The PDK used here is IHP SG13G2 with a modified .lib file: the timing, capacitance and power values were changed, while the .lef, .gds and wire RC files are unchanged. All results below are for the modified .lib, and differ from what the original PDK gives.

==> src/rtl/arb_mux_reg_if.sv <==
// Handshake bundle for arb_mux_reg: N_IN valid/ready producer channels in,
// one registered valid/ready channel out, plus the mode/select controls.
interface arb_mux_reg_if #(
    parameter int WIDTH = 16,
    parameter int N_IN  = 3,
    parameter int SEL_W = (N_IN > 1) ? $clog2(N_IN) : 1
);
    logic                    mode;
    logic [SEL_W-1:0]        sel;
    logic [N_IN-1:0]         in_valid;
    logic [N_IN*WIDTH-1:0]   in_data;
    logic [N_IN-1:0]         in_ready;
    logic                    out_valid;
    logic [WIDTH-1:0]        out_data;
    logic [SEL_W-1:0]        out_src;
    logic                    out_ready;

    // Driver side: producers, control unit and consumer.
    modport master (
        output mode, sel, in_valid, in_data, out_ready,
        input  in_ready, out_valid, out_data, out_src
    );

    // Selector side.
    modport slave (
        input  mode, sel, in_valid, in_data, out_ready,
        output in_ready, out_valid, out_data, out_src
    );
endinterface

==> src/rtl/arb_mux_reg.sv <==
// N-input selector with a registered output: explicit select (mode 0) or
// round-robin arbitration (mode 1), valid/ready on every channel.
module arb_mux_reg #(
    parameter int WIDTH = 16,
    parameter int N_IN  = 3
) (
    input  logic          clk,
    input  logic          reset,
    arb_mux_reg_if.slave  bus
);
    localparam int SEL_W = (N_IN > 1) ? $clog2(N_IN) : 1;

    typedef enum logic {
        MODE_SEL = 1'b0,
        MODE_RR  = 1'b1
    } mode_e;

    typedef struct packed {
        logic             hit;
        logic [SEL_W-1:0] idx;
    } grant_t;

    logic [SEL_W-1:0] ptr;
    logic             out_valid_q;
    logic [WIDTH-1:0] out_data_q;
    logic [SEL_W-1:0] out_src_q;

    logic [WIDTH-1:0] chan [N_IN];
    grant_t           gnt;
    logic [N_IN-1:0]  ready;
    logic             can_load;
    logic             xfer;

    always_comb begin
        for (int i = 0; i < N_IN; i++) begin
            chan[i] = bus.in_data[i*WIDTH +: WIDTH];
        end
    end

    // NOTE: every variable written here gets a default first, so no path can infer a latch.
    always_comb begin
        logic [SEL_W:0] sum;
        gnt = '0;
        sum = '0;
        if (mode_e'(bus.mode) == MODE_RR) begin
            // Cyclic search starting at ptr; the first requester wins.
            for (int k = 0; k < N_IN; k++) begin
                sum = {1'b0, ptr} + (SEL_W+1)'(k);
                if (sum >= (SEL_W+1)'(N_IN)) sum = sum - (SEL_W+1)'(N_IN);
                if (!gnt.hit && bus.in_valid[sum[SEL_W-1:0]]) begin
                    gnt.hit = 1'b1;
                    gnt.idx = sum[SEL_W-1:0];
                end
            end
        end else begin
            // Out-of-range select leaves idx at its default of channel 0.
            for (int i = 0; i < N_IN; i++) begin
                if (bus.sel == SEL_W'(i)) gnt.idx = SEL_W'(i);
            end
            gnt.hit = bus.in_valid[gnt.idx];
        end
    end

    assign can_load = !out_valid_q || bus.out_ready;

    // A handshake during reset would be discarded, so none is offered.
    always_comb begin
        ready = '0;
        if (!reset && can_load && gnt.hit) ready[gnt.idx] = 1'b1;
    end

    assign xfer = |ready;

    // NOTE: sequential state uses non-blocking assignments so all registers update from pre-edge values.
    always_ff @(posedge clk) begin
        if (reset) begin
            out_valid_q <= 1'b0;
            out_data_q  <= '0;
            out_src_q   <= '0;
            ptr         <= '0;
        end else if (xfer) begin
            out_valid_q <= 1'b1;
            out_data_q  <= chan[gnt.idx];
            out_src_q   <= gnt.idx;
            if (mode_e'(bus.mode) == MODE_RR) begin
                ptr <= (gnt.idx == SEL_W'(N_IN-1)) ? '0 : gnt.idx + SEL_W'(1);
            end
        end else if (bus.out_ready) begin
            out_valid_q <= 1'b0;
        end
    end

    assign bus.in_ready  = ready;
    assign bus.out_valid = out_valid_q;
    assign bus.out_data  = out_data_q;
    assign bus.out_src   = out_src_q;
endmodule

==> src/flat_wrapper.sv <==
// flat-port wrapper written by rule: the top's interface ports become plain ports
module arb_mux_reg_flat 
#(
    parameter int WIDTH = 16,
    parameter int N_IN  = 3
)
  (clk, reset, bus_mode, bus_sel, bus_in_valid, bus_in_data, bus_out_ready, bus_in_ready, bus_out_valid, bus_out_data, bus_out_src);
  arb_mux_reg_if #(.WIDTH(WIDTH), .N_IN(N_IN)) bus_i ();
  input  logic clk;
  input  logic reset;
  input wire logic [$bits(bus_i.mode)-1:0] bus_mode;
  input wire logic [$bits(bus_i.sel)-1:0] bus_sel;
  input wire logic [$bits(bus_i.in_valid)-1:0] bus_in_valid;
  input wire logic [$bits(bus_i.in_data)-1:0] bus_in_data;
  input wire logic [$bits(bus_i.out_ready)-1:0] bus_out_ready;
  output wire logic [$bits(bus_i.in_ready)-1:0] bus_in_ready;
  output wire logic [$bits(bus_i.out_valid)-1:0] bus_out_valid;
  output wire logic [$bits(bus_i.out_data)-1:0] bus_out_data;
  output wire logic [$bits(bus_i.out_src)-1:0] bus_out_src;
  assign bus_i.mode = bus_mode;
  assign bus_i.sel = bus_sel;
  assign bus_i.in_valid = bus_in_valid;
  assign bus_i.in_data = bus_in_data;
  assign bus_i.out_ready = bus_out_ready;
  assign bus_in_ready = bus_i.in_ready;
  assign bus_out_valid = bus_i.out_valid;
  assign bus_out_data = bus_i.out_data;
  assign bus_out_src = bus_i.out_src;
  arb_mux_reg #(.WIDTH(WIDTH), .N_IN(N_IN)) u_core (.clk(clk), .reset(reset), .bus(bus_i));
endmodule
==> config.mk <==
export PLATFORM = ihp-sg13g2
export DESIGN_NAME = arb_mux_reg_flat
export DESIGN_NICKNAME = d
export VERILOG_FILES = /design/src/rtl/arb_mux_reg_if.sv /design/src/rtl/arb_mux_reg.sv /design/src/flat_wrapper.sv
export SDC_FILE = /design/constraint.sdc
export NUM_CORES = 1
export LEC_CHECK = 0
export BUFFER_PORTS_ARGS = -buffer_cell sg13g2_buf_4
export CORE_ASPECT_RATIO = 1.4
export CORE_MARGIN = 20
export CORE_UTILIZATION = 51
export DETAILED_ROUTE_END_ITERATION = 16
export LIB_FILES = /design/modified/sg13g2_stdcell_typ_1p20V_25C.lib
export PLACE_DENSITY = 0.86
export SLEW_MARGIN = 10
export SYNTH_ARGS = -nofsm -noshare
export SYNTH_HDL_FRONTEND = slang
export SYNTH_SLANG_ARGS = --single-unit
==> constraint.sdc <==
create_clock -name clk -period 1.15 [get_ports clk]
set_input_delay 0.23 -clock clk [delete_from_list [all_inputs] [get_ports clk]]
set_output_delay 0.23 -clock clk [all_outputs]
set_load 0.02 [all_outputs]
==> ihp-sg13g2_excerpts/config.mk <==
# Some lines of ihp-sg13g2/config.mk
# The design's config.mk overrides what is set with ?=.
export DONT_USE_CELLS += \
sg13g2_lgcp_1 \
sg13g2_sighold \
sg13g2_slgcp_1 \
sg13g2_dfrbp_2
export CORE_MARGIN ?= 17.5
export PLACE_DENSITY ?= 0.65
export MIN_ROUTING_LAYER    ?= Metal2
export MAX_ROUTING_LAYER    ?= Metal5
==> ihp-sg13g2_excerpts/tech.lef <==
# Some lines of ihp-sg13g2/lef/sg13g2_tech.lef
LAYER Metal2
  TYPE ROUTING ;
  DIRECTION VERTICAL ;
  PITCH 0.48 ;
  WIDTH 0.20 ;
END Metal2
LAYER Metal3
  TYPE ROUTING ;
  DIRECTION HORIZONTAL ;
  PITCH 0.42 ;
  WIDTH 0.20 ;
END Metal3
LAYER Metal4
  TYPE ROUTING ;
  DIRECTION VERTICAL ;
  PITCH 0.48 ;
  WIDTH 0.20 ;
END Metal4
LAYER Metal5
  TYPE ROUTING ;
  DIRECTION HORIZONTAL ;
  PITCH 0.42 ;
  WIDTH 0.20 ;
END Metal5
# Some lines of ihp-sg13g2/lef/sg13g2_stdcell.lef
SITE CoreSite
  CLASS CORE ;
  SIZE 0.48 BY 3.78 ;
END CoreSite
==> ihp-sg13g2_excerpts/setRC.tcl <==
# Some lines of ihp-sg13g2/setRC.tcl
# kohm/um and pF/um, for estimates until the routed wires are extracted.
set_layer_rc -layer Metal2 -resistance 2.53519E-03 -capacitance 1.69121E-04
set_layer_rc -layer Metal3 -resistance 1.54329E-03 -capacitance 1.82832E-04
set_layer_rc -layer Metal4 -resistance 6.31424E-04 -capacitance 1.66454E-04
set_layer_rc -layer Metal5 -resistance 6.84051E-04 -capacitance 8.57431E-05
set_wire_rc -signal -resistance 2.07259E-03 -capacitance 1.73072E-04
set_wire_rc -clock -resistance 2.48603E-03 -capacitance 1.44812E-04
==> ihp-sg13g2_excerpts/modified/cells.lib <==
/* modified .lib: these are not the original PDK's values */
/* An excerpt, not the whole library; the values are the modified ones that the flow read. It holds,
   for a selection of cell families, the type with the most total area after synthesis of run 1.
   Some cells of the worst setup path after synthesis of run 1 are included. Delay tables are given
   for some arcs of that path, cut to the rows and columns near its slews and loads. Where several
   tables fit an arc's edges, the slowest sets its delay; tables that set no delay on this path are
   left out. The other tables are samples, cut to their first index points. Everything else is left
   out. */
/* /design/modified/sg13g2_stdcell_typ_1p20V_25C.lib (modified) */
library (sg13g2_stdcell_typ_1p20V_25C) {
  delay_model : table_lookup;
  capacitive_load_unit (1,pf);
  leakage_power_unit : "1pW";
  time_unit : "1ns";
  voltage_unit : "1V";
  nom_voltage : 1.2;
  power_lut_template (POWER_7x7ds1) {
    variable_1 : input_transition_time;
    variable_2 : total_output_net_capacitance;
  }
  lu_table_template (TIMING_DELAY_7x7ds1) {
    variable_1 : input_net_transition;
    variable_2 : total_output_net_capacitance;
  }
  power_lut_template (passive_POWER_7x1ds1) {
    variable_1 : input_transition_time;
  }
  cell (sg13g2_a221oi_1) {
    area : 14.5152;
    cell_leakage_power : 145.228;
    pin (Y) {
      direction : "output";
      function : "!((A1*A2)+(B1*B2)+C1)";
      timing () {
        related_pin : "B1";
        timing_sense : negative_unate;
        timing_type : combinational;
        when : "(A1 * !A2 * B2 * !C1)";
        cell_fall (TIMING_DELAY_7x7ds1) {
          index_1 ("0.0186, 0.0966");
          index_2 ("0.001, 0.0234");
          values ( \
            "0.0301611, 0.0927584", \
            "0.0509752, 0.120692" \
          );
        }
      }
      internal_power () {
        related_pin : "C1";
        rise_power (POWER_7x7ds1) {
          index_1 ("0.0186, 0.0966, 0.174");
          index_2 ("0.001, 0.0234, 0.039");
          values ( \
            "0.00322496, 0.00349535, 0.00349625", \
            "0.00310097, 0.00328855, 0.00331848", \
            "0.00321745, 0.00329283, 0.00326698" \
          );
        }
      }
    }
    pin (A1) {
      direction : "input";
      capacitance : 0.00234357;
      rise_capacitance : 0.00232359;
      fall_capacitance : 0.00236356;
    }
    pin (A2) {
      direction : "input";
      capacitance : 0.00237195;
      rise_capacitance : 0.0024101;
      fall_capacitance : 0.00233381;
    }
    pin (B1) {
      direction : "input";
      capacitance : 0.00231038;
      rise_capacitance : 0.00230381;
      fall_capacitance : 0.00231695;
    }
    pin (B2) {
      direction : "input";
      capacitance : 0.00238627;
      rise_capacitance : 0.00243735;
      fall_capacitance : 0.00233519;
    }
    pin (C1) {
      direction : "input";
      capacitance : 0.00225616;
      rise_capacitance : 0.00231736;
      fall_capacitance : 0.00219496;
    }
  }
  cell (sg13g2_and2_1) {
    area : 9.072;
    cell_leakage_power : 115.592;
    pin (X) {
      direction : "output";
      function : "(A*B)";
      timing () {
        related_pin : "B";
        timing_sense : positive_unate;
        timing_type : combinational;
        cell_rise (TIMING_DELAY_7x7ds1) {
          index_1 ("0.0186, 0.0966");
          index_2 ("0.001, 0.0234");
          values ( \
            "0.0666125, 0.131325", \
            "0.0956751, 0.161129" \
          );
        }
      }
    }
    pin (A) {
      direction : "input";
      capacitance : 0.00185607;
      rise_capacitance : 0.00185739;
      fall_capacitance : 0.00185474;
    }
    pin (B) {
      direction : "input";
      capacitance : 0.00185137;
      rise_capacitance : 0.00189033;
      fall_capacitance : 0.0018124;
    }
  }
  cell (sg13g2_buf_1) {
    area : 7.2576;
    cell_leakage_power : 87.1504;
    pin (X) {
      direction : "output";
      function : "A";
    }
    pin (A) {
      direction : "input";
      capacitance : 0.00181071;
      rise_capacitance : 0.00183418;
      fall_capacitance : 0.00178724;
    }
  }
  cell (sg13g2_buf_8) {
    area : 23.5872;
    pin (X) {
      direction : "output";
      function : "A";
      timing () {
        related_pin : "A";
        timing_sense : positive_unate;
        timing_type : combinational;
        cell_fall (TIMING_DELAY_7x7ds1) {
          index_1 ("0.0186, 0.0966, 0.174");
          index_2 ("0.001, 0.1872");
          values ( \
            "0.0371941, 0.0758646", \
            "0.0591168, 0.0985011", \
            "0.0737128, 0.114374" \
          );
        }
      }
    }
    pin (A) {
      direction : "input";
      capacitance : 0.00685262;
      rise_capacitance : 0.00696708;
      fall_capacitance : 0.00673818;
    }
  }
  cell (sg13g2_dfrbpq_1) {
    area : 48.9888;
    cell_leakage_power : 811.72;
    pin (Q) {
      direction : "output";
      function : "IQ";
      timing () {
        related_pin : "CLK";
        timing_sense : non_unate;
        timing_type : rising_edge;
        cell_rise (TIMING_DELAY_7x7ds1) {
          index_1 ("0.0186, 0.0966");
          index_2 ("0.001, 0.0234");
          values ( \
            "0.157875, 0.223772", \
            "0.195822, 0.262299" \
          );
        }
      }
    }
    pin (CLK) {
      direction : "input";
      capacitance : 0.00240962;
      rise_capacitance : 0.00258333;
      fall_capacitance : 0.00220696;
      internal_power () {
        rise_power (passive_POWER_7x1ds1) {
          index_1 ("0.0186, 0.0966");
          values ( \
            "0.010384, 0.0100209" \
          );
        }
      }
    }
    pin (D) {
      direction : "input";
      capacitance : 0.00123507;
      rise_capacitance : 0.00122629;
      fall_capacitance : 0.00124386;
    }
    pin (RESET_B) {
      direction : "input";
      capacitance : 0.00442539;
      rise_capacitance : 0.00443403;
      fall_capacitance : 0.00441819;
    }
    ff (IQ,IQN) {
      clear : "RESET_B'";
      clocked_on : "CLK";
      next_state : "D";
    }
  }
  cell (sg13g2_inv_1) {
    area : 5.4432;
    cell_leakage_power : 93.8748;
    pin (Y) {
      direction : "output";
      function : "!(A)";
      timing () {
        related_pin : "A";
        timing_sense : negative_unate;
        timing_type : combinational;
        cell_rise (TIMING_DELAY_7x7ds1) {
          index_1 ("0.0186, 0.0966, 0.174");
          index_2 ("0.001, 0.0234, 0.039");
          values ( \
            "0.0191252, 0.0789541, 0.119167", \
            "0.0370451, 0.118462, 0.160278", \
            "0.0459971, 0.149758, 0.19645" \
          );
        }
      }
    }
    pin (A) {
      direction : "input";
      capacitance : 0.00197854;
      rise_capacitance : 0.00201425;
      fall_capacitance : 0.00194284;
    }
  }
  cell (sg13g2_nand2_1) {
    area : 7.2576;
    cell_leakage_power : 130.805;
    pin (Y) {
      direction : "output";
      function : "!(A*B)";
      timing () {
        related_pin : "A";
        timing_sense : negative_unate;
        timing_type : combinational;
        cell_rise (TIMING_DELAY_7x7ds1) {
          index_1 ("0.0186, 0.0966");
          index_2 ("0.001, 0.0234, 0.039");
          values ( \
            "0.0149939, 0.0573278, 0.0858634", \
            "0.0288457, 0.0854786, 0.115032" \
          );
        }
      }
    }
    pin (A) {
      direction : "input";
      capacitance : 0.00274163;
      rise_capacitance : 0.00278126;
      fall_capacitance : 0.00270201;
    }
    pin (B) {
      direction : "input";
      capacitance : 0.00282921;
      rise_capacitance : 0.00294123;
      fall_capacitance : 0.00271719;
    }
  }
  cell (sg13g2_nor3_1) {
    area : 9.072;
    cell_leakage_power : 112.199;
    pin (Y) {
      direction : "output";
      function : "!(A+B+C)";
      timing () {
        related_pin : "C";
        timing_sense : negative_unate;
        timing_type : combinational;
        cell_rise (TIMING_DELAY_7x7ds1) {
          index_1 ("0.0186, 0.0966");
          index_2 ("0.001, 0.0234, 0.039");
          values ( \
            "0.0307832, 0.143306, 0.21981", \
            "0.0447597, 0.159779, 0.236583" \
          );
        }
      }
      internal_power () {
        related_pin : "C";
        rise_power (POWER_7x7ds1) {
          index_1 ("0.0186, 0.0966, 0.174");
          index_2 ("0.001, 0.0234, 0.039");
          values ( \
            "0.00367221, 0.00407615, 0.0040682", \
            "0.00350533, 0.00381094, 0.00382958", \
            "0.00365091, 0.003742, 0.00376136" \
          );
        }
      }
    }
    pin (A) {
      direction : "input";
      capacitance : 0.0021378;
      rise_capacitance : 0.00210879;
      fall_capacitance : 0.00216679;
    }
    pin (B) {
      direction : "input";
      capacitance : 0.0021458;
      rise_capacitance : 0.00213898;
      fall_capacitance : 0.00215263;
    }
    pin (C) {
      direction : "input";
      capacitance : 0.00205812;
      rise_capacitance : 0.00211309;
      fall_capacitance : 0.00200315;
    }
  }
  cell (sg13g2_o21ai_1) {
    area : 9.072;
    cell_leakage_power : 141.837;
    pin (Y) {
      direction : "output";
      function : "!((A1+A2)*B1)";
      timing () {
        related_pin : "A1";
        timing_sense : negative_unate;
        timing_type : combinational;
        cell_rise (TIMING_DELAY_7x7ds1) {
          index_1 ("0.0186, 0.0966, 0.174");
          index_2 ("0.001, 0.0234, 0.039");
          values ( \
            "0.0387681, 0.129704, 0.191971", \
            "0.055302, 0.148499, 0.21093", \
            "0.0660527, 0.164584, 0.227243" \
          );
        }
      }
    }
    pin (A1) {
      direction : "input";
      capacitance : 0.00266352;
      rise_capacitance : 0.0027367;
      fall_capacitance : 0.00259035;
    }
    pin (A2) {
      direction : "input";
      capacitance : 0.00263907;
      rise_capacitance : 0.00278676;
      fall_capacitance : 0.00249139;
    }
    pin (B1) {
      direction : "input";
      capacitance : 0.00253561;
      rise_capacitance : 0.0026067;
      fall_capacitance : 0.00246452;
    }
  }
  cell (sg13g2_or2_1) {
    area : 9.072;
    pin (X) {
      direction : "output";
      function : "(A+B)";
      timing () {
        related_pin : "B";
        timing_sense : positive_unate;
        timing_type : combinational;
        cell_fall (TIMING_DELAY_7x7ds1) {
          index_1 ("0.0186, 0.0966");
          index_2 ("0.001, 0.0234");
          values ( \
            "0.0636521, 0.111588", \
            "0.087303, 0.13588" \
          );
        }
      }
    }
    pin (A) {
      direction : "input";
      capacitance : 0.00234531;
      rise_capacitance : 0.00233634;
      fall_capacitance : 0.00235428;
    }
    pin (B) {
      direction : "input";
      capacitance : 0.00218226;
      rise_capacitance : 0.00223151;
      fall_capacitance : 0.00213301;
    }
  }
  cell (sg13g2_or4_1) {
    area : 14.5152;
    cell_leakage_power : 117.904;
    pin (X) {
      direction : "output";
      function : "(A+B+C+D)";
    }
    pin (A) {
      direction : "input";
      capacitance : 0.00245846;
      rise_capacitance : 0.00247097;
      fall_capacitance : 0.00244595;
    }
    pin (B) {
      direction : "input";
      capacitance : 0.00237229;
      rise_capacitance : 0.00240564;
      fall_capacitance : 0.00233896;
    }
    pin (C) {
      direction : "input";
      capacitance : 0.00234117;
      rise_capacitance : 0.0023896;
      fall_capacitance : 0.00229275;
    }
    pin (D) {
      direction : "input";
      capacitance : 0.00226318;
      rise_capacitance : 0.00236224;
      fall_capacitance : 0.00216411;
    }
  }
  cell (sg13g2_tiehi) {
    area : 7.2576;
    cell_leakage_power : 42.9689;
    pin (L_HI) {
      direction : "output";
      function : "1";
    }
  }
}
(results with the modified .lib)
# ---- Word level (Yosys, flattened, before mapping)
# Cells that the tools add are included.
dict set report totals {
  register_bits 21
  in_bits 57
  wordCells 69
}
dict set report classes {
  addsub 6
  magnitude_cmp 10
  eq_ne 3
  n_mux 32
  bitwise 1
  reduce_logical 13
}
# operator count
set ops {}
lappend ops {{binary-select mux 16 bit (select 2 bit)} 1}
lappend ops {{two-way mux 16 bit} 2}
lappend ops {{two-way mux 3 bit} 7}
lappend ops {{two-way mux 2 bit} 9}
lappend ops {{< comparator 2 x 3 -> 1 bit (second input constant)} 5}
lappend ops {{binary-select mux 1 bit (select 2 bit)} 4}
lappend ops {{two-way mux 1 bit} 8}
lappend ops {{>= comparator 3 x 2 -> 1 bit (second input constant)} 2}
lappend ops {{subtractor 2 bit (second input constant)} 3}
lappend ops {{logical AND 1 bit} 5}
lappend ops {{equality test 2 bit (second input constant)} 2}
lappend ops {{logical NOT 1 bit} 4}
lappend ops {{adder 2 x 1 -> 3 bit (second input constant)} 1}
lappend ops {{adder 2 x 2 -> 3 bit (second input constant)} 1}
lappend ops {{>= comparator 3 bit (second input constant)} 1}
lappend ops {{inverter 2 -> 3 bit} 1}
lappend ops {{OR reduction 3 bit} 1}
lappend ops {{adder 2 x 1 -> 2 bit (second input constant)} 1}
lappend ops {{demux 1 bit (select 2 bit)} 1}
lappend ops {{equality test 2 x 1 -> 1 bit (second input constant)} 1}
lappend ops {{>= comparator 2 x 1 -> 1 bit (second input constant)} 1}
lappend ops {{>= comparator 2 bit (second input constant)} 1}
lappend ops {{AND reduction 2 bit} 1}
lappend ops {{nonzero test 2 bit} 1}
lappend ops {{logical OR 1 bit} 1}

# ---- Longest topological paths before layout
# Gate-level depths: netlist of run 1.
dict set report logic_depth {
  depth_word 22
  ltp_mapped 8
}

# ---- Worst setup path after synthesis of run 1
# Ideal clock, no wire load.
dict set report synth_path {
  path_kind {input to output}
  startpoint {in bus_in_valid[2]}
  endpoint {out bus_in_ready[0]}
  arrival_time_ns 0.713
  path_slack_ns 0.207
  stages 8
  path_cell_list {a21o_1 -> a221oi_1 -> buf_2 -> buf_8 -> buf_8 -> or2_1 -> nor3_1 -> and2_1}
}
dict set report synth_between {
  elab_chain_cells 17
}
# element line_no
set synth_rtl {}
lappend synth_rtl {{start, declared} flat_wrapper.sv:13} ;# input wire logic [$bits(bus_i.in_valid)-1:0] bus_in_valid;
lappend synth_rtl {{binary-select mux 1 bit (select 2 bit)} arb_mux_reg.sv:50} ;# if (!gnt.hit && bus.in_valid[sum[SEL_W-1:0]]) begin
lappend synth_rtl {{two-way mux 1 bit (not written as such)} arb_mux_reg.sv:50}
lappend synth_rtl {{two-way mux 3 bit} arb_mux_reg.sv:50}
lappend synth_rtl {{two-way mux 3 bit} arb_mux_reg.sv:45} ;# if (mode_e'(bus.mode) == MODE_RR) begin
lappend synth_rtl {{logical NOT 1 bit} arb_mux_reg.sv:50}
lappend synth_rtl {{logical AND 1 bit} arb_mux_reg.sv:50}
lappend synth_rtl {{two-way mux 3 bit} arb_mux_reg.sv:50}
lappend synth_rtl {{two-way mux 3 bit} arb_mux_reg.sv:45}
lappend synth_rtl {{logical NOT 1 bit} arb_mux_reg.sv:50}
lappend synth_rtl {{logical AND 1 bit} arb_mux_reg.sv:50}
lappend synth_rtl {{two-way mux 3 bit} arb_mux_reg.sv:50}
lappend synth_rtl {{two-way mux 3 bit (*)} arb_mux_reg.sv:45}
lappend synth_rtl {{< comparator 2 x 3 -> 1 bit (not written as such) / >= comparator 2 x 1 -> 1 bit (equally long branches)} arb_mux_reg.sv:69} ;# if (!reset && can_load && gnt.hit) ready[gnt.idx] = 1'b1;
lappend synth_rtl {{logical AND 1 bit (not written as such)} arb_mux_reg.sv:69}
lappend synth_rtl {{two-way mux 1 bit (not written as such)} arb_mux_reg.sv:69}
lappend synth_rtl {{demux 1 bit (select 2 bit)} arb_mux_reg.sv:69}
lappend synth_rtl {{two-way mux 3 bit (*)} arb_mux_reg.sv:69}
lappend synth_rtl {{end, declared} flat_wrapper.sv:16} ;# output wire logic [$bits(bus_i.in_ready)-1:0] bus_in_ready;
# Mark *: on every way between the ends. The rest lies on a longest branch, timed or not. The select of a mux whose other input is x is not followed.

# ---- Worst setup path after layout of run 1
dict set report layout_path {
  startpoint {in bus_sel[1]}
  endpoint {out bus_in_ready[0]}
}
dict set report layout_between {
  elab_chain_cells 10
}
# element line_no
set layout_rtl {}
lappend layout_rtl {{start, declared} flat_wrapper.sv:12} ;# input wire logic [$bits(bus_i.sel)-1:0] bus_sel;
lappend layout_rtl {{equality test 2 x 1 -> 1 bit} arb_mux_reg.sv:58} ;# if (bus.sel == SEL_W'(i)) gnt.idx = SEL_W'(i);
lappend layout_rtl {{two-way mux 1 bit} arb_mux_reg.sv:58}
lappend layout_rtl {{two-way mux 2 bit (*)} arb_mux_reg.sv:58}
lappend layout_rtl {{two-way mux 2 bit (*)} arb_mux_reg.sv:45}
lappend layout_rtl {{two-way mux 3 bit (*)} arb_mux_reg.sv:45}
lappend layout_rtl {{< comparator 2 x 3 -> 1 bit (not written as such) / >= comparator 2 x 1 -> 1 bit (equally long branches)} arb_mux_reg.sv:69}
lappend layout_rtl {{logical AND 1 bit (not written as such)} arb_mux_reg.sv:69}
lappend layout_rtl {{two-way mux 1 bit (not written as such)} arb_mux_reg.sv:69}
lappend layout_rtl {{demux 1 bit (select 2 bit)} arb_mux_reg.sv:69}
lappend layout_rtl {{two-way mux 3 bit (*)} arb_mux_reg.sv:69}
# Marked as above.

# ---- Use of the excerpt's cells after synthesis of run 1
# lib_cell count area_um2
set synth_cell_usage {}
lappend synth_cell_usage {dfrbpq_1 21 1028.8}
lappend synth_cell_usage {nor3_1 54 489.9}
lappend synth_cell_usage {a221oi_1 18 261.3}
lappend synth_cell_usage {or4_1 16 232.2}
lappend synth_cell_usage {nand2_1 17 123.4}
lappend synth_cell_usage {buf_1 12 87.1}
lappend synth_cell_usage {buf_8 2 47.2}
lappend synth_cell_usage {o21ai_1 4 36.3}
lappend synth_cell_usage {and2_1 2 18.1}
lappend synth_cell_usage {or2_1 2 18.1}
lappend synth_cell_usage {inv_1 3 16.3}
lappend synth_cell_usage {tiehi 1 7.3}
lappend synth_cell_usage {{other types (13)} 72 716.7}
lappend synth_cell_usage {total 224 3082.6}

# ---- Worst setup path after synthesis of run 1, arc by arc
# Ideal clock, no wire load.
dict set report synth_path_start {
  path_kind {input to output}
  input_arrival_ns 0.2300
}
# lib_cell pins edges input_slew_ns fanout load_pF arc_delay_ns
set synth_arcs {}
lappend synth_arcs {a21o_1 {A2 -> X} {rise -> rise} 0.0000 2 0.0048 0.0586}
lappend synth_arcs {a221oi_1 {B1 -> Y} {rise -> fall} 0.0239 1 0.0021 0.0346}
lappend synth_arcs {buf_2 {A -> X} {fall -> fall} 0.0444 4 0.0126 0.0524}
lappend synth_arcs {buf_8 {A -> X} {fall -> fall} 0.0197 10 0.0248 0.0424}
lappend synth_arcs {buf_8 {A -> X} {fall -> fall} 0.0147 10 0.0215 0.0404}
lappend synth_arcs {or2_1 {B -> X} {fall -> fall} 0.0139 3 0.0057 0.0722}
lappend synth_arcs {nor3_1 {C -> Y} {fall -> rise} 0.0263 2 0.0040 0.0474}
lappend synth_arcs {and2_1 {B -> X} {rise -> rise} 0.0533 1 0.0200 0.1347}
dict set report synth_path_end {
  arrival_time_ns 0.7127
  required_ns 0.9200
  path_slack_ns 0.2073
}

(results with the modified .lib)
==> results of run 1 <==
==> cell families (layout without fill, tap and decap cells) <==
kind of cell           Yosys count  after routing  share of synthesized area, %
DFF                             21             21                          33.4
buffers and inverters           26            130                          7.65
AOI/OAI and AO/OA               33             33                          13.2
and+or+nand+nor                143            143                          45.6
other                            1             21                         0.235
==> routing by layer <==
layer	routed length, um	global-route usage (%)
Metal2	4890	25.7
Metal3	3320	11.5
Metal4	719	0.481
Metal5	0	0
==> stage by stage <==
stage	utilization [%]	hold WS, ps	cells	power, uW	setup WS [ps]
2_1_floorplan	-	254	244	1360	207
3_3_place_gp	78.2	247	340	1630	94.8
3_5_place_dp	78.2	249	340	1640	71.9
4_1_cts	80.0	248	348	1970	137
5_1_grt	80.0	245	348	2060	41.1
6_report	80.0	253	348	1950	134
==> sequential cells by signal, indices dropped and copies added, names as in the netlist <==
register              count
u_core.bus.out_data      16
u_core.bus.out_src        2
u_core.ptr                2
u_core.bus.out_valid      1
==> power groups by stage <==
stage / clock network (uW) / registers (uW) / logic [uW]
3_3_place_gp: 0 / 1090 / 535
2_1_floorplan: 0 / 1150 / 217
6_report: 315 / 1090 / 546
3_5_place_dp: 0 / 1100 / 547
4_1_cts: 328 / 1090 / 549
5_1_grt: 362 / 1100 / 599
==> final cells by class <==
type	count	area [um2]
clock buffer	8	99.8
fill	256	1140
inverter	4	23.6
multi-input combinational	176	1810
sequential	21	1030
tie	21	152
timing repair buffer	118	1420
==> worst register-to-register path: cells and delay by family (launching register included) <==
family	cells	stage delay, ps
AO/OA/AOI/OAI	2	230
flip-flops	1	210
buffers and inverters	4	270
AND/OR/NAND/NOR	2	170
==> cell usage in the layout, fill, tap and decap left out <==
master and n:
nor2_1 1, and2_1 2, inv_1 3, and3_1 1
a21o_1 2, inv_2 1, nand2_1 17, nand2b_1 8
nor2b_1 20, a21oi_1 8, or2_1 2, a22oi_1 1
or3_1 2, dfrbpq_1 21, a221oi_1 18, nor4_1 17
buf_2 4, o21ai_1 4, nor3_1 54, buf_4 83
tiehi 21, or4_1 16, buf_1 39, nand3b_1 3
==> worst min-delay path by stage <==
stage,start,end,slack (ps),depth (start not counted)
CTS,bus_in_valid[1],u_core.ptr[1]$_SDFFE_PP0P_,250,3
floorplan,u_core.ptr[0]$_SDFFE_PP0P_,u_core.ptr[0]$_SDFFE_PP0P_,250,2
global route,bus_in_valid[1],u_core.ptr[1]$_SDFFE_PP0P_,240,3
global placement,u_core.bus.out_src[0]$_SDFFE_PP0P_,u_core.bus.out_src[0]$_SDFFE_PP0P_,250,2
detailed placement,u_core.bus.out_src[0]$_SDFFE_PP0P_,u_core.bus.out_src[0]$_SDFFE_PP0P_,250,2
finish,bus_in_valid[1],u_core.ptr[1]$_SDFFE_PP0P_,250,3
==> flow_metrics.py, run 1 <==
metrics = {
    "status": {
        "status": "finished clean",
    },
    "layout": {
        "areaGrowthSynthToFinish_pct": 47.3,
        "final_area_mm2": 0.00454,
        "layout.nets": 404,
        "diodes": 0,
        "drive_above_1_share_pct": 25.3,
    },
    "clock_network": {
        "root_buffer": "buf_4",
        "cts_setup_buffers": 0,
        "clockBufferDepth": 2,
        "clock-sinks": 21,
        "tritoncts": "built",
        "numCtsBuffers": 5,
        "post_cts_resized": 0,
        "htreeDepth": 2,
        "clk_pin_slew_ps": 20,
        "postCtsHoldBufs": 0,
        "clk-insertion-delay-late_ps": 100,
    },
    "drt": {
        "drt_first_pass_iters": 4,
        "wirelength_um": 8940,
        "wl_per_cell_um": 25.7,
        "drtAntennaViolNets": 0,
        "drc_errors": 0,
        "num_vias": 2142,
        "via_per_inst": 6.16,
        "drtIter0Drc": 159,
    },
    "worst_setup_path": {
        "slowest_stage": "or3_1",
        "endpoint": "bus_in_ready[0]",
        "path_delay_family": "simple AND/OR/NAND/NOR gates",
        "reg2reg_slack_ps": 140,
        "path_depth": 7,
        "r2r_end": "u_core.bus.out_data[5]$_SDFFE_PP0P_",
        "rr_startpoint": "u_core.ptr[0]$_SDFFE_PP0P_",
        "startpoint": "bus_sel[1]",
        "start_kind": "input port",
        "end_kind": "output port",
        "setup.worst_path.class": "input port to output port",
        "crit_required_ps": 920,
        "crit_fanout": 6,
        "reg2reg_depth": 8,
        "crit_buf_inv": 2,
        "worstPathArrival_ps": 790,
        "path_common_cell": "buf_4",
        "critPathMaxStageDelay_ps": 160,
        "crit_chain": "buf_4 -> nor2b_1 -> nor4_1 -> or3_1 -> nor3_1 -> and2_1 -> buf_4",
    },
    "grt": {
        "grt_max_degree": 9,
        "grt_pass1_vias": 2065,
        "antenna_found_initial": 0,
        "grt_pass1_wl_um": 13600,
        "grt_overflow_total": 0,
        "grt.total_usage_pct": 9.00,
    },
    "sta": {
        "finalSetupTns_ps": 0,
        "final-hold-violation-count": 0,
        "rsz0062_at_grt": "false",
        "finalCritPeriodShare_pct": 88.3,
        "setup_viol": 0,
        "max_freq_mhz": 985,
        "drv_fanout": 0,
        "finalClockSkew_ps": 2.65,
        "slew_headroom_pct": 94.3,
        "worst_pin_slew_ps": 142,
        "fin_crit_ps": 1020,
        "finalMaxSlewViolations": 0,
    },
    "logic_synthesis": {
        "yosys.area.top_type": "dfrbpq_1",
        "synth_flop_cell": "dfrbpq_1",
        "ys_top_cells_by_area": "dfrbpq_1 (33%), nor3_1 (16%), a221oi_1 (8.5%)",
        "post-synth-top-count-cell": "nor3_1",
        "ys.warnings.count": 1,
        "syn_inst": 224,
        "yosys-top-cells-count": "nor3_1 (54), dfrbpq_1 (21), nor2b_1 (20)",
        "seq_area_frac_synth_pct": 33.4,
        "synth_top_area_share_pct": 33.4,
        "synth_cell_types": 25,
        "syn_area_mm2": 0.00308,
        "syn_area_per_cell_um2": 13.8,
        "ys_ff_latch": 21,
    },
    "place": {
        "globalplace.congestion": 0.549,
        "placed_cell_area_mm2": 0.00444,
        "port_buffers": 78,
        "dp_hpwl_um": 7680,
    },
    "floorplanning": {
        "die_x_um": 106,
        "num_io_pins": 79,
        "rows": 23,
        "dieArea_mm2": 0.0140,
        "n_tap_cell": 0,
        "start_util_pct": 54.3,
        "core_area_mm2": 0.00568,
        "die_y_um": 132,
    },
    "power": {
        "cellPowerDensity_mw_per_mm2": 430,
        "ir_drop_uv": 4320,
        "p_comb_share_pct": 28.0,
        "leakage_uw": 0.0938,
        "power.share.sequential_pct": 55.9,
        "intPower_uw": 1490,
        "switching_share_pct": 23.7,
        "p_clk_share_pct": 16.2,
        "p_sw_uw": 462,
    },
    "worst_hold_path": {
        "hold_class": "input port to flip-flop",
    },
    "run": {
        "cap_violations": 0,
    },
}
No activity file was read; power rests on OpenSTA's default activity.
==> inputs of run 2 (changes only) <==
--- a/config.mk
+++ b/config.mk
@@ -6,12 +6,13 @@
 export NUM_CORES = 1
 export LEC_CHECK = 0
 export BUFFER_PORTS_ARGS = -buffer_cell sg13g2_buf_4
-export CORE_ASPECT_RATIO = 1.4
+export CAP_MARGIN = 15
 export CORE_MARGIN = 20
 export CORE_UTILIZATION = 51
 export DETAILED_ROUTE_END_ITERATION = 16
 export LIB_FILES = /design/modified/sg13g2_stdcell_typ_1p20V_25C.lib
 export PLACE_DENSITY = 0.86
+export REMOVE_ABC_BUFFERS = 1
 export SLEW_MARGIN = 10
 export SYNTH_ARGS = -nofsm -noshare
 export SYNTH_HDL_FRONTEND = slang
(results with the modified .lib)
==> run 2 against run 1 <==
  * First-iteration DRC count increased by 24%
  * Maximum frequency up 0.17%
  * Sequential share of layout area grew 0.40 points
  * Combinational power down 2%
  * Register-to-register slack about the same
  * Die area is 0.63% lower
  * Critical endpoint unchanged
  * Final area down 1.7%
  * Sequential cell count did not move
  * Worst setup slack improved by 1.8 ps
  * Largest cell class unchanged
  * Cell count shrank 3.2%
  * Clock power is 3% higher
==> flow_metrics.py, run 2 (synthesis gave the netlist of run 1 again) <==
metrics = {
    "status": {
        "status": "finished clean",
    },
    "sta": {
        "rsz0062_at_grt": "false",
        "finalCritPeriodShare_pct": 88.2,
        "final-hold-violation-count": 0,
        "worst_pin_slew_ps": 197,
        "fin_crit_ps": 1010,
        "finalMaxSlewViolations": 0,
        "holdWs_ps": 245,
        "setup_ws_ps": 136,
        "finalSetupTns_ps": 0,
        "drv_fanout": 0,
        "slew_headroom_pct": 92.1,
        "finalClockSkew_ps": 2.61,
        "max_freq_mhz": 986,
        "setup_viol": 0,
    },
    "run": {
        "cap_violations": 0,
    },
    "clock_network": {
        "post_cts_resized": 0,
        "clock-sinks": 21,
        "htreeDepth": 2,
        "cts_setup_buffers": 0,
        "root_buffer": "buf_4",
        "clk-insertion-delay-late_ps": 100,
        "numCtsBuffers": 5,
        "clockBufferDepth": 2,
        "tritoncts": "built",
        "postCtsHoldBufs": 0,
        "clk_pin_slew_ps": 20,
    },
    "worst_setup_path": {
        "setup.worst_path.class": "flip-flop to output port",
        "end_kind": "output port",
        "start_kind": "flip-flop",
        "crit_fanout": 6,
        "crit_required_ps": 920,
        "worstPathArrival_ps": 780,
    },
    "grt": {
        "grt.total_usage_pct": 8.59,
        "grt_pass1_wl_um": 13300,
        "antenna_found_initial": 0,
        "grt_overflow_total": 0,
        "grt_max_degree": 9,
        "grt_pass1_vias": 2090,
    },
    "drt": {
        "drt_first_pass_iters": 4,
        "drc_errors": 0,
        "wl_per_cell_um": 25.3,
        "via_per_inst": 6.15,
        "drtIter0Drc": 197,
        "num_vias": 2071,
        "wl_metal4_um": 483,
        "drt-metal2-wl_um": 4320,
        "wirelength_um": 8540,
        "drtAntennaViolNets": 0,
        "dr_wl_metal3_um": 3740,
    },
    "place": {
        "dp_hpwl_um": 7070,
        "port_buffers": 78,
        "dpl_worst_slack_ps": 85.2,
        "dp_cells": 329,
        "globalplace.congestion": 0.534,
    },
    "layout": {
        "drive_above_1_share_pct": 26.4,
        "final_cell_count_no_fill": 337,
        "mostFrequentLayoutCells": "buf_4 (83), nor3_1 (54), buf_1 (27), dfrbpq_1 (21), tiehi (21)",
        "largest_reg_flops": 16,
        "layout.nets": 393,
        "diodes": 0,
        "areaGrowthSynthToFinish_pct": 44.7,
        "layout_commonest_cell": "buf_4",
    },
    "floorplanning": {
        "dieArea_mm2": 0.0139,
        "rows": 19,
        "die_x_um": 118,
        "start_util_pct": 55.5,
        "num_io_pins": 79,
        "n_tap_cell": 0,
        "die_y_um": 118,
        "core_area_mm2": 0.00555,
    },
    "power": {
        "power_uw": 1950,
        "ir_drop_uv": 5580,
        "cellPowerDensity_mw_per_mm2": 436,
        "leakage_uw": 0.0943,
    },
    "worst_hold_path": {
        "hold_class": "flip-flop to flip-flop",
    },
}
-- run 2: cell count changes in the layout (fill, tap and decap cells not counted) --
cell / previous run / this run
buf_2: 4 / 5
buf_1: 39 / 27
-- run 2: cell type report --
class	count	area, um2
multi-input combinational	176	1810
timing repair buffer	107	1350
fill	239	1090
sequential	21	1030
tie	21	152
clock buffer	8	99.8
inverter	4	23.6
-- run 2: where the power goes --
group / internal [uW] / total, uW / switching, uW
Clock: 164 / 324 / 160
Combinational: 268 / 537 / 268
Sequential: 1050 / 1090 / 33.8
-- run 2: path summary, 6_finish.rpt --
kind	from	endpoint	slack (ps)	cells after the start
worst max-delay path	u_core.ptr[1]$_SDFFE_PP0P_	bus_in_ready[0]	140	6
worst min-delay path	u_core.bus.out_src[0]$_SDFFE_PP0P_	u_core.bus.out_src[0]$_SDFFE_PP0P_	240	2
worst max register to register	u_core.ptr[1]$_SDFFE_PP0P_	u_core.bus.out_data[11]$_SDFFE_PP0P_	140	7
worst min register to register	u_core.bus.out_src[0]$_SDFFE_PP0P_	u_core.bus.out_src[0]$_SDFFE_PP0P_	240	2
-- run 2: worst max-delay path, stage by stage, from the launching register on --
cell	delay [ps]
dfrbpq_1	210
a21o_1	80
a221oi_1	70
or2_1	100
nor3_1	60
and2_1	90
buf_4	60
-- run 2: metal layers --
metal   share of wire, %  GRT usage (%)  vias up
Metal5                 0              0        -
Metal3                44           12.9       82
Metal4               5.7          0.375        0
Metal1                 -              -     1071
Metal2                51           22.3      918
-- run 2: metrics by stage --
step                      util (%)  cell area, um2
after floorplan                  -            3020
after global placement        78.6            4360
after detailed placement      78.6            4360
after CTS                     80.4            4460
after global routing          80.4            4460
final                         80.4            4460
==> inputs of run 3 (changes only) <==
--- a/config.mk
+++ b/config.mk
@@ -11,6 +11,7 @@
 export CORE_UTILIZATION = 51
 export DETAILED_ROUTE_END_ITERATION = 16
 export LIB_FILES = /design/modified/sg13g2_stdcell_typ_1p20V_25C.lib
+export MAX_ROUTING_LAYER = Metal4
 export PLACE_DENSITY = 0.86
 export REMOVE_ABC_BUFFERS = 1
 export SLEW_MARGIN = 10
(results with the modified .lib)
==> run 3 against run 2 <==
  * Utilization unchanged
  * Sequential power hardly changed
  * Total power is essentially flat
  * Final area stayed put
  * Register-to-register slack about the same
  * Clock power barely moved
  * Critical endpoint unchanged
  * Sequential share of layout area is the same
  * Largest cell class unchanged
  * Die area stayed put
  * Critical path type unchanged
  * Non-clock buffer count unchanged
  * Worst setup slack hardly changed
  * Routed wire length rose by 0.53%
  * Via count up 1.0%
==> flow_metrics.py, run 3 (synthesis gave the netlist of run 1 again) <==
metrics = {
    "clock_network": {
        "numCtsBuffers": 5,
        "htreeDepth": 2,
        "postCtsHoldBufs": 0,
        "post_cts_resized": 0,
        "cts_setup_buffers": 0,
        "clk_pin_slew_ps": 20,
        "tritoncts": "built",
        "clockBufferDepth": 2,
        "clock-sinks": 21,
        "clk-insertion-delay-late_ps": 110,
        "root_buffer": "buf_4",
    },
    "worst_setup_path": {
        "crit_required_ps": 920,
        "start_kind": "flip-flop",
        "worstPathArrival_ps": 780,
        "rr_startpoint": "u_core.ptr[1]$_SDFFE_PP0P_",
        "critPathMaxStageDelay_ps": 210,
        "crit_fanout": 6,
        "crit_chain": "a21o_1 -> a221oi_1 -> or2_1 -> nor3_1 -> and2_1 -> buf_4",
        "slowest_stage": "dfrbpq_1",
        "path_delay_family": "simple AND/OR/NAND/NOR gates",
        "r2r_end": "u_core.bus.out_data[11]$_SDFFE_PP0P_",
        "end_kind": "output port",
        "crit_buf_inv": 1,
        "setup.worst_path.class": "flip-flop to output port",
        "reg2reg_depth": 7,
        "reg2reg_slack_ps": 150,
    },
    "grt": {
        "grt_max_degree": 9,
        "grt.total_usage_pct": 11.9,
        "grt_pass1_wl_um": 13400,
        "grt_overflow_total": 0,
        "antenna_found_initial": 0,
        "grt_pass1_vias": 2103,
    },
    "worst_hold_path": {
        "hold_class": "flip-flop to flip-flop",
        "hp-start": "u_core.bus.out_src[0]$_SDFFE_PP0P_",
        "holdPathEnd": "u_core.bus.out_src[0]$_SDFFE_PP0P_",
        "hold_depth": 2,
    },
    "drt": {
        "wl_per_cell_um": 25.5,
        "drc_errors": 0,
        "num_vias": 2092,
        "drtIter0Drc": 165,
        "wirelength_um": 8590,
        "wl_metal4_um": 556,
        "via_per_inst": 6.21,
        "drt_first_pass_iters": 4,
        "drtAntennaViolNets": 0,
        "dr_wl_metal3_um": 3780,
        "top_layer": "Metal4",
        "drt-metal2-wl_um": 4240,
    },
    "power": {
        "power_uw": 1950,
        "ir_drop_uv": 5510,
        "leakage_uw": 0.0943,
        "cellPowerDensity_mw_per_mm2": 436,
    },
    "sta": {
        "finalCritPeriodShare_pct": 88.2,
        "fin_crit_ps": 1010,
        "final-hold-violation-count": 0,
        "rsz0062_at_grt": "false",
        "setup_viol": 0,
        "drv_fanout": 0,
        "worst_pin_slew_ps": 213,
        "max_freq_mhz": 986,
        "finalSetupTns_ps": 0,
        "slew_headroom_pct": 91.5,
        "finalMaxSlewViolations": 0,
        "finalClockSkew_ps": 2.46,
    },
    "floorplanning": {
        "die_y_um": 118,
        "dieArea_mm2": 0.0139,
        "n_tap_cell": 0,
        "die_x_um": 118,
        "start_util_pct": 55.5,
        "num_io_pins": 79,
        "rows": 19,
        "core_area_mm2": 0.00555,
    },
    "layout": {
        "layout.nets": 393,
        "largest_reg_flops": 16,
        "diodes": 0,
        "layout_commonest_cell": "buf_4",
        "mostFrequentLayoutCells": "buf_4 (83), nor3_1 (54), buf_1 (27), dfrbpq_1 (21), tiehi (21)",
        "areaGrowthSynthToFinish_pct": 44.7,
        "drive_above_1_share_pct": 26.4,
    },
    "place": {
        "globalplace.congestion": 0.662,
        "port_buffers": 78,
        "dp_hpwl_um": 7070,
    },
    "run": {
        "cap_violations": 0,
    },
    "status": {
        "status": "finished clean",
    },
}
[run 3: cell counts in the layout (fill, tap and decap cells not counted)]
No cell type changed its count.
[run 3: worst max-delay path by stage]
stage / start / to / cells after the start
finish: u_core.ptr[1]$_SDFFE_PP0P_ / bus_in_ready[0] / 6
global placement: bus_in_valid[2] / u_core.bus.out_data[5]$_SDFFE_PP0P_ / 8
global route: u_core.ptr[1]$_SDFFE_PP0P_ / u_core.bus.out_data[11]$_SDFFE_PP0P_ / 7
floorplan: bus_in_valid[2] / bus_in_ready[0] / 5
detailed placement: bus_in_valid[2] / u_core.bus.out_data[11]$_SDFFE_PP0P_ / 8
CTS: u_core.ptr[1]$_SDFFE_PP0P_ / bus_in_ready[0] / 6
[run 3: worst reg2reg max path, delay by kind of cell (launching register included)]
kind,cells,stage delay (ps)
AND/OR/NAND/NOR,2,180
buffers and inverters,2,150
AO/OA/AOI/OAI,3,330
flip-flops,1,200
[run 3: cell type report]
| cell class | instances | area [um2] |
|---|---|---|
| sequential | 21 | 1030 |
| fill | 239 | 1090 |
| tie | 21 | 152 |
| inverter | 4 | 23.6 |
| timing repair buffer | 107 | 1350 |
| clock buffer | 8 | 99.8 |
| multi-input combinational | 176 | 1810 |
[run 3: metal layers]
metal	GRT usage (%)	vias up
Metal1	-	1068
Metal2	22.3	921
Metal5	-	-
Metal3	13.0	103
Metal4	0.273	0
[run 3: report_power, final]
group | switching [uW] | internal, uW
sequential | 34.1 | 1050
combinational | 268 | 268
clock | 159 | 164
total | 461 | 1490
[run 3: metrics by stage]
stage | area [um2] | hold slack (ps) | utilization [%] | setup slack [ps] | std cells
2_1_floorplan | 3020 | 253 | - | -286 | 222
3_3_place_gp | 4360 | 240 | 78.6 | 121 | 329
3_5_place_dp | 4360 | 243 | 78.6 | 85.2 | 329
4_1_cts | 4460 | 245 | 80.4 | 128 | 337
5_1_grt | 4460 | 248 | 80.4 | 39.9 | 337
6_report | 4460 | 244 | 80.4 | 136 | 337
